[src/rtl/card_pkg.sv]
// Shared rank/suit constants, search FSM encoding and rank-to-points mapping
// for the blackjack card source.
package card_pkg;

    localparam int NUM_RANKS = 13;
    localparam int SUITS     = 4;
    localparam int RANK_W    = 4;

    typedef enum logic {
        ST_IDLE   = 1'b0,
        ST_SEARCH = 1'b1
    } state_e;

    // Ace counts high here; soft-hand adjustment belongs to the hand scorer.
    function automatic logic [RANK_W-1:0] rank_to_points(input logic [RANK_W-1:0] rank);
        logic [RANK_W-1:0] pts;
        pts = rank;
        if (rank == 4'd1) begin
            pts = 4'd11;
        end else if (rank > 4'd10) begin
            pts = 4'd10;
        end
        return pts;
    endfunction

endpackage

[src/rtl/lfsr_core.sv]
// Free-running Fibonacci LFSR with seed load and an all-zero lock-up guard.
// A zero seed (parameter or port) is replaced by 1.
module lfsr_core #(
    parameter int               W    = 8,
    parameter logic [W-1:0]     TAPS = 8'hB8,
    parameter logic [W-1:0]     SEED = 8'h01
) (
    input  logic         clk,
    input  logic         rst,
    input  logic         load,
    input  logic [W-1:0] load_val,
    output logic [W-1:0] q
);

    localparam logic [W-1:0] RESET_VAL = (SEED == '0) ? W'(1) : SEED;

    logic [W-1:0] q_q;
    logic [W-1:0] q_d;

    always_comb begin
        q_d = {q_q[W-2:0], ^(q_q & TAPS)};
        if (load) begin
            q_d = (load_val == '0) ? W'(1) : load_val;
        end else if (q_q == '0) begin
            q_d = W'(1);
        end
    end

    // NOTE: sequential state uses non-blocking assignments so every flop
    // samples the pre-edge values regardless of statement order.
    always_ff @(posedge clk or posedge rst) begin
        if (rst) begin
            q_q <= RESET_VAL;
        end else begin
            q_q <= q_d;
        end
    end

    assign q = q_q;

endmodule

[src/rtl/card_shoe_rng.sv]
// Card source: rejection-samples the LFSR low nibble into ranks 1..13,
// drawing without replacement from a shoe of DECKS decks.
module card_shoe_rng
    import card_pkg::*;
#(
    parameter int                  LFSR_W = 8,
    parameter logic [LFSR_W-1:0]   TAPS   = 8'hB8,
    parameter logic [LFSR_W-1:0]   SEED   = 8'h01,
    parameter int                  DECKS  = 1
) (
    input  logic                            clk,
    input  logic                            rst,
    input  logic                            seed_load,
    input  logic [LFSR_W-1:0]               seed,
    input  logic                            shuffle,
    input  logic                            draw_req,
    output logic                            busy,
    output logic                            draw_valid,
    output logic [RANK_W-1:0]               card_rank,
    output logic [RANK_W-1:0]               card_points,
    output logic [$clog2(52*DECKS+1)-1:0]   cards_left,
    output logic                            shoe_empty
);

    localparam int CNT_W  = $clog2(SUITS*DECKS+1);
    localparam int LEFT_W = $clog2(52*DECKS+1);
    localparam logic [CNT_W-1:0]  FULL_CNT  = CNT_W'(SUITS*DECKS);
    localparam logic [LEFT_W-1:0] FULL_LEFT = LEFT_W'(52*DECKS);

    logic [LFSR_W-1:0] lfsr;
    logic              lfsr_hi_unused;
    logic [RANK_W-1:0] cand;
    logic              hit;

    state_e            state_q, state_d;
    logic [CNT_W-1:0]  count_q [1:NUM_RANKS];
    logic [CNT_W-1:0]  count_d [1:NUM_RANKS];
    logic [LEFT_W-1:0] cards_left_q, cards_left_d;
    logic [RANK_W-1:0] card_rank_q, card_rank_d;
    logic [RANK_W-1:0] card_points_q, card_points_d;
    logic              draw_valid_q, draw_valid_d;

    lfsr_core #(
        .W    (LFSR_W),
        .TAPS (TAPS),
        .SEED (SEED)
    ) u_lfsr (
        .clk      (clk),
        .rst      (rst),
        .load     (seed_load),
        .load_val (seed),
        .q        (lfsr)
    );

    // Only the low nibble forms the candidate; upper bits just widen the period.
    assign lfsr_hi_unused = ^(lfsr >> RANK_W);
    assign cand           = lfsr[RANK_W-1:0];

    // Candidates 0, 14 and 15 match no rank, so they are rejected here.
    always_comb begin
        hit = 1'b0;
        for (int r = 1; r <= NUM_RANKS; r++) begin
            if (cand == RANK_W'(r) && count_q[r] != '0) begin
                hit = 1'b1;
            end
        end
    end

    // NOTE: every combinational output gets a default first, so no path
    // through the block leaves a value unassigned and no latch is inferred.
    always_comb begin
        state_d       = state_q;
        count_d       = count_q;
        cards_left_d  = cards_left_q;
        card_rank_d   = card_rank_q;
        card_points_d = card_points_q;
        draw_valid_d  = 1'b0;

        if (shuffle) begin
            for (int r = 1; r <= NUM_RANKS; r++) begin
                count_d[r] = FULL_CNT;
            end
            cards_left_d = FULL_LEFT;
            state_d      = ST_IDLE;
        end else begin
            unique case (state_q)
                ST_IDLE: begin
                    if (draw_req && cards_left_q != '0) begin
                        state_d = ST_SEARCH;
                    end
                end
                ST_SEARCH: begin
                    if (hit) begin
                        for (int r = 1; r <= NUM_RANKS; r++) begin
                            if (cand == RANK_W'(r)) begin
                                count_d[r] = count_q[r] - CNT_W'(1);
                            end
                        end
                        cards_left_d  = cards_left_q - LEFT_W'(1);
                        card_rank_d   = cand;
                        card_points_d = rank_to_points(cand);
                        draw_valid_d  = 1'b1;
                        state_d       = ST_IDLE;
                    end
                end
                default: state_d = ST_IDLE;
            endcase
        end
    end

    // NOTE: the rank counters are architectural shoe state, so the whole
    // array is reset, unlike a data RAM whose contents may power up unknown.
    always_ff @(posedge clk or posedge rst) begin
        if (rst) begin
            state_q       <= ST_IDLE;
            for (int r = 1; r <= NUM_RANKS; r++) begin
                count_q[r] <= FULL_CNT;
            end
            cards_left_q  <= FULL_LEFT;
            card_rank_q   <= '0;
            card_points_q <= '0;
            draw_valid_q  <= 1'b0;
        end else begin
            state_q       <= state_d;
            count_q       <= count_d;
            cards_left_q  <= cards_left_d;
            card_rank_q   <= card_rank_d;
            card_points_q <= card_points_d;
            draw_valid_q  <= draw_valid_d;
        end
    end

    assign busy        = (state_q == ST_SEARCH);
    assign draw_valid  = draw_valid_q;
    assign card_rank   = card_rank_q;
    assign card_points = card_points_q;
    assign cards_left  = cards_left_q;
    assign shoe_empty  = (cards_left_q == '0);

endmodule

[config.mk]
export PLATFORM = ihp-sg13g2
export DESIGN_NAME = card_shoe_rng
export DESIGN_NICKNAME = d
export VERILOG_FILES = /design/src/rtl/card_pkg.sv /design/src/rtl/lfsr_core.sv /design/src/rtl/card_shoe_rng.sv
export SDC_FILE = /design/constraint.sdc
export NUM_CORES = 1
export LEC_CHECK = 0
export BUFFER_PORTS_ARGS = -buffer_cell sg13g2_buf_2
export CORE_UTILIZATION = 50
export DETAILED_ROUTE_END_ITERATION = 8
export PLACE_DENSITY = 0.81
export SLEW_MARGIN = 20
export SYNTH_ARGS = -nofsm -noshare
export SYNTH_HDL_FRONTEND = slang
export SYNTH_HIERARCHICAL = 1
export SYNTH_SLANG_ARGS = --single-unit
[constraint.sdc]
create_clock -name clk -period 2.8 [get_ports clk]
set_input_delay 0 -clock clk [delete_from_list [all_inputs] [get_ports clk]]
set_output_delay 0 -clock clk [all_outputs]
set_load 0.05 [all_outputs]
==> reports/qor.txt, run 1 <==
Htree depth: 4
Final Cycle Share: 74.0%
Core Region: 0.0115 mm^2
Maximum clock frequency: 0.483 GHz
Initial antenna violation count: 0
Number of global-route vias before repair: 2709
GP Congestion: 0.484
Final Non-Filler Cells: 415
Starting density of the core: 51.8%
First-pass GRT wire length: 16400 um
Peak VDD IR: 3070 uV
Initial DRC count: 166
Crit path capture type: flip-flop
Crit path kind: flip-flop to flip-flop
Most common cell after layout, fill and taps aside: dfrbpq_1
ANT cells: 0
Gr usage total: 6.92%
CTS tree: built
Clk buf depth: 2
Worst Hold Class: input port to flip-flop
Total number of vias: 2589
Die Area: 0.0207 mm^2
PwrDens: 363 mW/mm^2
Max transition margin: 84.3%
RSZ-0062 raised after global routing: false
Main synth FF type: dfrbpq_1
Flops & latches, synth: 63
Final hold vios: 0
Most frequent cells in the layout: dfrbpq_1, nor2_1, buf_1, o21ai_1, buf_2
Max-fanout violation count: 1
CP required: 3.01 ns
PortBufs: 29
Status: finished, violations left
Max-cap viol count: 0
CTS buffer count: 17
Crit path DAT: 2.28 ns
Metal2 WL: 5520 um
Least-Margin Pin Slew: 0.394 ns
N_taps: 0
Clock Root Buffer: buf_4
Nets@finish: 429
DR WL Metal3: 4170 um
Global route overflow: 0
Finish-stage setup viols: 0
Share of post-route cells with drive strength above 1: 17.6%
P_leak: 333 nW
Metal4 Wirelength: 210 um
Die Span X: 144 um
DRC: 0
Failing checks: max-fanout violations
DRT antenna net count: 0
Netlist cell types: 35
Synthesized cell area: 0.00594 mm^2
Type of origin of the critical path: flip-flop
IO Pins: 30
Total Wirelength: 9940 um
Cells after Synth: 338
WL per Instance: 24.0 um
Quantity of gates resized following cts: 0
Yosys warnings: 4
Crit path max fanout: 7
Slew Viols, Final: 0
Util after Layout: 59.5%
Die height: 144 um
Clock skew: 0.0159 ns
TritonRoute pass-1 iters: 4
Area delta synth->final: 15.0%
Post-Syn Nets: 351
Syn_area_per_cell: 17.6 um^2
Detail Placement HPWL: 7150 um
FP Rows: 28
Reg clk slew, reported paths: 0.03 ns
Sequential cell area fraction in the yosys report: 51.9%
Worst-skew pair later-pin latency: 0.34 ns
Largest net degree at the start of global routing: 17
Vias/cell: 6.24
Top Metal Used: Metal5
Clock sink count: 63
DP Cell Count: 382
Setup_tns: 0 ns
Tot Pwr: 2.49 mW
Tmin final: 2.07 ns
## where the power goes
part,internal [mW],switching (mW)
Combinational,0.159,0.270
Sequential,1.34,0.0403
Clock,0.431,0.244
Total,1.93,0.554
## final timing paths
path	startpoint	endpoint	slack, ns	cells past startpoint
min reg2reg	card_points[2]	card_points[2]	0.29	2
max in group asynchronous	rst	count_q[32]	1.67	6
min	seed_load	u_lfsr/q[7]	0.06	3
min in group asynchronous	rst	count_q[0]	0.34	3
max	u_lfsr/q[3]	cards_left[4]	0.73	10
max reg2reg	u_lfsr/q[3]	cards_left[4]	0.73	10
## Yosys cell counts, types with 7 or more instances
| cell | number | area, um^2 |
|---|---|---|
| dfrbpq_1 | 63 | 3090 |
| nor2_1 | 39 | 283 |
| or3_2 | 11 | 160 |
| nand2_1 | 25 | 181 |
| nor4_1 | 8 | 87.1 |
| nor3_1 | 7 | 63.5 |
| or2_1 | 11 | 99.8 |
| nor2b_1 | 25 | 227 |
| o21ai_1 | 29 | 263 |
| inv_1 | 9 | 49.0 |
| mux2_1 | 21 | 381 |
| nand2b_1 | 14 | 127 |
| a21oi_1 | 23 | 209 |
## stage by stage
step | worst slack, ns | cell area (um^2) | hold WS [ns]
floorplan | 1.22 | 5940 | 0.129
global placement | 0.906 | 6190 | 0.181
detailed placement | 0.767 | 6190 | 0.194
CTS | 0.763 | 6840 | 0.0573
global route | 0.511 | 6840 | 0.0223
finish | 0.727 | 6840 | 0.0650
## cells by family after synthesis
family / synth area share, %
flops: 51.9
mux: 7.08
buf+inv: 4.82
xor+xnor: 1.22
compound gates: 9.52
simple gates: 25.4
## sequential cells by signal (all words and copies together) (netlist names)
signal       cells
card_rank        4
draw_valid       1
busy             1
count_q         39
card_points      4
u_lfsr/q         8
cards_left       6
## layout make-up
type	count	area (um^2)
Fill cell	596	4640
Sequential cell	63	3090
Multi-Input combinational cell	250	2570
Timing Repair Buffer	74	726
Clock buffer	17	392
Inverter	10	56.2
Clock inverter	1	5.44
## per-layer routing
layer / global-route usage [%] / vias to the layer above
Metal5: 0 / -
Metal4: 0 / 8
Metal2: 17.8 / 1159
Metal1: - / 1360
Metal3: 10.7 / 62
## critical path, cell delays in order, from the launching register on
cell and delay [ns]:
dfrbpq_1 0.21, buf_1 0.18, nand2b_1 0.16, nor2_1 0.05, a22oi_1 0.09, nand4_1 0.28
o21ai_1 0.32, buf_1 0.21, buf_1 0.16, nand2b_1 0.12, mux2_1 0.16
## timing repair
item | 4_1_cts | 5_1_grt
endpoints found under the hold margin | 19 | 0
hold buffers | 15 | 0
setup buffers | 0 | 0
endpoints found under the setup margin | 0 | 0
Power figures use the tool's default switching activity.
==> run 2, diff against run 1 <==
==> constraint.sdc (replaced) <==
create_clock -name clk -period 2.1 [get_ports clk]
set_input_delay 0 -clock clk [delete_from_list [all_inputs] [get_ports clk]]
set_output_delay 0 -clock clk [all_outputs]
set_load 0.05 [all_outputs]
==> run 2 against run 1 <==
- the run still ends with max-fanout violations unresolved
- non-clock buffer count unchanged
- count of clock-buffer cells in the layout is the same
- via count is 1.0% lower
- global-route usage about the same
==> reports/qor.txt, run 2 (synthesis gave the netlist of run 1 again) <==
Status: finished, violations left
Failing checks: max-fanout violations
Die height: 144 um (unchanged)
Number of flip-flops in the largest register: 39 (unchanged)
Maximum clock frequency: 0.548 GHz (+13%)
Die Span X: 144 um (unchanged)
WHS Path Cells: 3 (unchanged)
NetSw: 0.728 mW (+31%)
Detail Placement HPWL: 7300 um (+2.1%)
Initial DRC count: 216 (+30%)
Quantity of gates resized following cts: 0 (unchanged)
Total Wirelength: 10100 um (+1.7%)
Initial antenna violation count: 0 (unchanged)
RSZ-0062 raised after global routing: false
Crit path DAT: 2.04 ns (-0.24 ns)
Least-Margin Pin Slew: 0.351 ns (-0.0431 ns)
Most common cell after layout, fill and taps aside: dfrbpq_1
Util after Layout: 59.3% (-0.22 points)
First-pass GRT wire length: 16000 um (-2.8%)
Die Area: 0.0207 mm^2 (unchanged)
Max-fanout violation count: 1 (unchanged)
Nets@finish: 429 (unchanged)
FP Rows: 28 (unchanged)
ANT cells: 0 (unchanged)
R2R depth: 8 (-2)
Clk buf depth: 2 (unchanged)
Max transition margin: 86.0% (+1.7 points)
Share of post-route cells with drive strength above 1: 17.8% (+0.24 points)
Final Cycle Share: 87.0% (+13 points)
Most frequent cells in the layout: dfrbpq_1, nor2_1, buf_1, buf_2, o21ai_1
Gr usage total: 6.90% (-0.024 points)
Clock sink count: 63 (unchanged)
Area delta synth->final: 14.6%
Crit path max fanout: 8 (+1)
TritonRoute pass-1 iters: 4 (unchanged)
GP Congestion: 0.489 (+1.1%)
Max-cap viol count: 0 (unchanged)
IO Pins: 30 (unchanged)
Cell Int Power: 2.57 mW (+33%)
Peak VDD IR: 3830 uV (+24%)
PwrDens: 484 mW/mm^2 (+33%)
Clock Root Buffer: buf_4
Logic pwr share: 17.0% (-0.2 points)
Final hold vios: 0 (unchanged)
DR WL Metal3: 4050 um (-3.0%)
Reg-to-reg slack, setup: 0.27 ns (-0.45 ns)
Core Region: 0.0115 mm^2 (unchanged)
Clock skew: 0.00418 ns (-0.0118 ns)
Largest net degree at the start of global routing: 17 (unchanged)
Crit path launch: u_lfsr/q[1]
CP required: 2.32 ns (-0.69 ns)
Type of origin of the critical path: flip-flop
Metal4 Wirelength: 254 um (+21%)
Tmin final: 1.83 ns (-0.246 ns)
Switching share of power: 22.1% (-0.19 points)
Worst-skew pair later-pin latency: 0.33 ns (about the same)
Total number of vias: 2562 (-1.0%)
Setup_tns: 0 ns (unchanged)
Metal2 WL: 5810 um (+5.3%)
Clock share of power: 27.2% (about the same)
CP endpoint: count_q[22]
Htree depth: 4 (unchanged)
Global route overflow: 0 (unchanged)
Vias/cell: 6.17 (-1.0%)
Worst Hold Launch: shuffle
PortBufs: 29 (unchanged)
Crit path kind: flip-flop to flip-flop
DRT antenna net count: 0 (unchanged)
Slew Viols, Final: 0 (unchanged)
P_leak: 336 nW (+1.1%)
CTS buffer count: 17 (unchanged)
Finish-stage setup viols: 0 (unchanged)
Reg clk slew, reported paths: 0.03 ns (about the same)
Tot Pwr: 3.29 mW (+33%)
DRC: 0 (unchanged)
Top reg by flops: count_q
CTS tree: built
WL per Instance: 24.4 um (+1.7%)
Number of global-route vias before repair: 2573 (-5.0%)
Count of fill cells added during filler insertion: 586 (-1.7%)
N_taps: 0 (unchanged)
Seq pwr share: 55.9% (+0.3 points)
Crit path capture type: flip-flop
Worst r2r src: u_lfsr/q[1]
Reg2reg end: count_q[22]
Worst Hold Class: input port to flip-flop
Starting density of the core: 51.8% (unchanged)
-- run 2: cell types whose count changed in the layout (fill, tap and decap cells not counted) --
cell,delta
dlygate4sd3_1,-3
buf_1,+2
buf_2,+1
-- run 2: final cells by class --
type / instances / area [um^2] / share of cell area (%)
Timing Repair Buffer: 74 / 700 / 10.3
Inverter: 10 / 56.2 / 0.826
Clock inverter: 1 / 5.44 / 0.0799
Sequential cell: 63 / 3090 / 45.3
Multi-Input combinational cell: 250 / 2570 / 37.7
Clock buffer: 17 / 392 / 5.75
-- run 2: how the worst min path moves through the flow --
stage,slack (ns),end
2_1_floorplan,0.13,u_lfsr/q[1]
3_3_place_gp,0.18,count_q[12]
3_5_place_dp,0.20,count_q[12]
4_1_cts,0.20,count_q[12]
5_1_grt,0.21,count_q[12]
6_report,0.22,count_q[12]
-- run 2: per-stage QoR --
stage | hold slack [ns] | instances | instance area [um^2] | worst slack (ns)
after floorplan | 0.129 | 338 | 5940 | 0.522
after CTS | 0.205 | 414 | 6800 | 0.196
final | 0.224 | 415 | 6810 | 0.274
after global placement | 0.183 | 384 | 6210 | 0.275
after global routing | 0.207 | 415 | 6810 | 0.0808
after detailed placement | 0.195 | 384 | 6210 | 0.192
-- run 2: timing repair --
action	CTS	global route
hold endpoints to repair	19	0
setup buffers	0	1
endpoints found under the setup margin	0	2
hold buffers	12	0
-- run 2: per-layer routing --
| metal | track usage (%) | up-vias | part of all wire (%) |
|---|---|---|---|
| Metal1 | - | 1356 | - |
| Metal2 | 18.8 | 1155 | 57 |
| Metal3 | 9.92 | 51 | 40 |
| Metal4 | 0 | 0 | 2.5 |
| Metal5 | 0 | - | 0 |
-- run 2: worst max-delay path, cell delays in order, from the launching register on --
cell and delay, ns:
dfrbpq_1 0.23, or2_1 0.19, nor2_2 0.07, a22oi_1 0.10
nand4_1 0.27, o21ai_1 0.37, buf_1 0.27, or3_1 0.16
nand2_1 0.05
-- run 2: power by group through the flow --
| stage | Combinational, mW | Sequential, mW | Clock [mW] |
|---|---|---|---|
| floorplan | 0.280 | 1.99 | 0 |
| global placement | 0.531 | 1.85 | 0 |
| detailed placement | 0.541 | 1.86 | 0 |
| CTS | 0.557 | 1.84 | 0.909 |
| global route | 0.602 | 1.85 | 0.961 |
| finish | 0.558 | 1.84 | 0.896 |
==> run 3, diff against run 2 <==
==> constraint.sdc (replaced) <==
create_clock -name clk -period 2 [get_ports clk]
set_input_delay 0 -clock clk [delete_from_list [all_inputs] [get_ports clk]]
set_output_delay 0 -clock clk [all_outputs]
set_load 0.05 [all_outputs]
==> run 3 against run 2 <==
- highest routed layer is now Metal5
- the run still ends with max-fanout violations unresolved
- combinational power grew 10%
- clock power grew 6.4%
- worst setup slack lost 0.041 ns
==> reports/qor.txt, run 3 (synthesis gave the netlist of run 1 again) <==
Initial antenna violation count: 0 (unchanged)
Die Span X: 144 um (unchanged)
Detail Placement HPWL: 7300 um (about the same)
Max-fanout violation count: 1 (unchanged)
Worst-path cell chain: or2_1 > nor2_2 > a22oi_1 > nand4_1 > o21ai_1 > buf_2 > buf_1 > buf_1 > or2_2 > a21oi_1
IO Pins: 30 (unchanged)
Most frequent cells in the layout: dfrbpq_1, nor2_1, buf_1, buf_2, o21ai_1
CTS tree: built
Crit path capture type: flip-flop
Final Cycle Share: 88.3% (+1.4 points)
Crit path kind: flip-flop to flip-flop
Maximum clock frequency: 0.566 GHz (+3.4%)
Least-Margin Pin Slew: 0.266 ns (-0.0844 ns)
Total Wirelength: 10700 um (+6.1%)
Crit path launch: u_lfsr/q[1]
DRT antenna net count: 0 (unchanged)
WHS: 0.0880 ns (-0.136 ns)
ANT cells: 0 (unchanged)
Type of origin of the critical path: flip-flop
PwrDens: 506 mW/mm^2 (+4.7%)
PortBufs: 29 (unchanged)
Die height: 144 um (unchanged)
Global route overflow: 0 (unchanged)
FP Rows: 28 (unchanged)
Total number of vias: 2662 (+3.9%)
WL per Instance: 25.3 um (+3.8%)
DRC: 0 (unchanged)
Util after Layout: 60.2% (+0.90 points)
Area delta synth->final: 16.3%
Tot Pwr: 3.50 mW (+6.3%)
Most common cell after layout, fill and taps aside: dfrbpq_1
CP required: 2.20 ns (-0.12 ns)
Failing checks: max-fanout violations
Number of flip-flops in the largest register: 39 (unchanged)
Setup_tns: 0 ns (unchanged)
Clk buf depth: 2 (unchanged)
Placed Area: 0.00624 mm^2 (+0.47%)
Worst Hold Class: input port to flip-flop
Crit path DAT: 1.97 ns (-0.07 ns)
Final setup margin: 0.233 ns (-0.0407 ns)
Max stage delay on crit path: 0.25 ns (-0.12 ns)
Finished Cell Area: 0.00691 mm^2 (+1.5%)
N_taps: 0 (unchanged)
Share of post-route cells with drive strength above 1: 17.7% (-0.14 points)
TritonRoute pass-1 iters: 5 (+1)
Nets@finish: 438 (+2.1%)
Finish-stage setup viols: 0 (unchanged)
Worst-skew pair later-pin latency: 0.33 ns (about the same)
Slew Viols, Final: 0 (unchanged)
Crit-path most repeated cell: buf_1
Max transition margin: 89.4% (+3.4 points)
Number of global-route vias before repair: 2762 (+7.3%)
Htree depth: 4 (unchanged)
Crit path max fanout: 8 (unchanged)
CTS buffer count: 17 (unchanged)
RSZ-0062 raised after global routing: false
Final hold vios: 0 (unchanged)
GP Congestion: 0.476 (-2.6%)
Gr usage total: 7.33% (+0.43 points)
Final Non-Filler Cells: 424 (+2.2%)
Reg clk slew, reported paths: 0.03 ns (about the same)
Starting density of the core: 51.8% (unchanged)
Core Region: 0.0115 mm^2 (unchanged)
Clock Root Buffer: buf_4
Initial DRC count: 142 (-34%)
Top reg by flops: count_q
First-pass GRT wire length: 17500 um (+9.9%)
Slowest CP cell: nand4_1
Peak VDD IR: 3990 uV (+4.3%)
Place WS: 0.118 ns (-0.0740 ns)
Quantity of gates resized following cts: 0 (unchanged)
Max-cap viol count: 0 (unchanged)
Clock skew: 0.00659 ns (+0.00241 ns)
Die Area: 0.0207 mm^2 (unchanged)
Tmin final: 1.77 ns (-0.0593 ns)
Largest net degree at the start of global routing: 17 (unchanged)
Vias/cell: 6.28 (+1.7%)
Reg-to-reg slack, setup: 0.23 ns (-0.04 ns)
WHS Path Cells: 3 (unchanged)
CP endpoint: count_q[21]
P_leak: 332 nW (-1.1%)
Worst r2r src: u_lfsr/q[1]
R2R depth: 10 (+2)
DP Cell Count: 388 (+1.0%)
Status: finished, violations left
Reg2reg end: count_q[21]
Clock sink count: 63 (unchanged)
-- run 3: cell type report --
class	instances	area [um^2]
clock inverters	1	5.44
flip-flops and latches	63	3090
inverters	10	56.2
repair buffers	83	804
clock buffers	17	392
multi-input cells	250	2570
fillers	573	4570
-- run 3: repair_timing --
action                                  4_1_cts  5_1_grt
setup buffers                                 0        2
endpoints found under the hold margin        18        0
endpoints found under the setup margin        0       15
hold buffers                                 16        0
-- run 3: report_power, final --
part | switching [mW] | internal, mW
combinational | 0.383 | 0.231
clock | 0.350 | 0.602
sequential | 0.0558 | 1.88
-- run 3: critical path, delay by kind of cell (launching register included) --
| family | cells | cell delay, ns |
|---|---|---|
| AND/OR/NAND/NOR | 4 | 0.63 |
| buffers and inverters | 3 | 0.49 |
| AO/OA/AOI/OAI | 3 | 0.29 |
| flip-flops | 1 | 0.23 |
-- run 3: worst min path at each step --
stage / slack, ns / to / start
finish: 0.09 / u_lfsr/q[5] / seed_load
detailed placement: 0.20 / u_lfsr/q[3] / seed[3]
global route: 0.07 / u_lfsr/q[5] / seed_load
floorplan: 0.13 / u_lfsr/q[1] / seed[1]
CTS: 0.06 / u_lfsr/q[5] / seed_load
global placement: 0.20 / u_lfsr/q[3] / seed[3]
-- run 3: per-layer routing --
metal   track usage (%)  wire length (um)
Metal4                0               341
Metal3             10.4              4190
Metal2             20.2              6160
Metal5                0                37
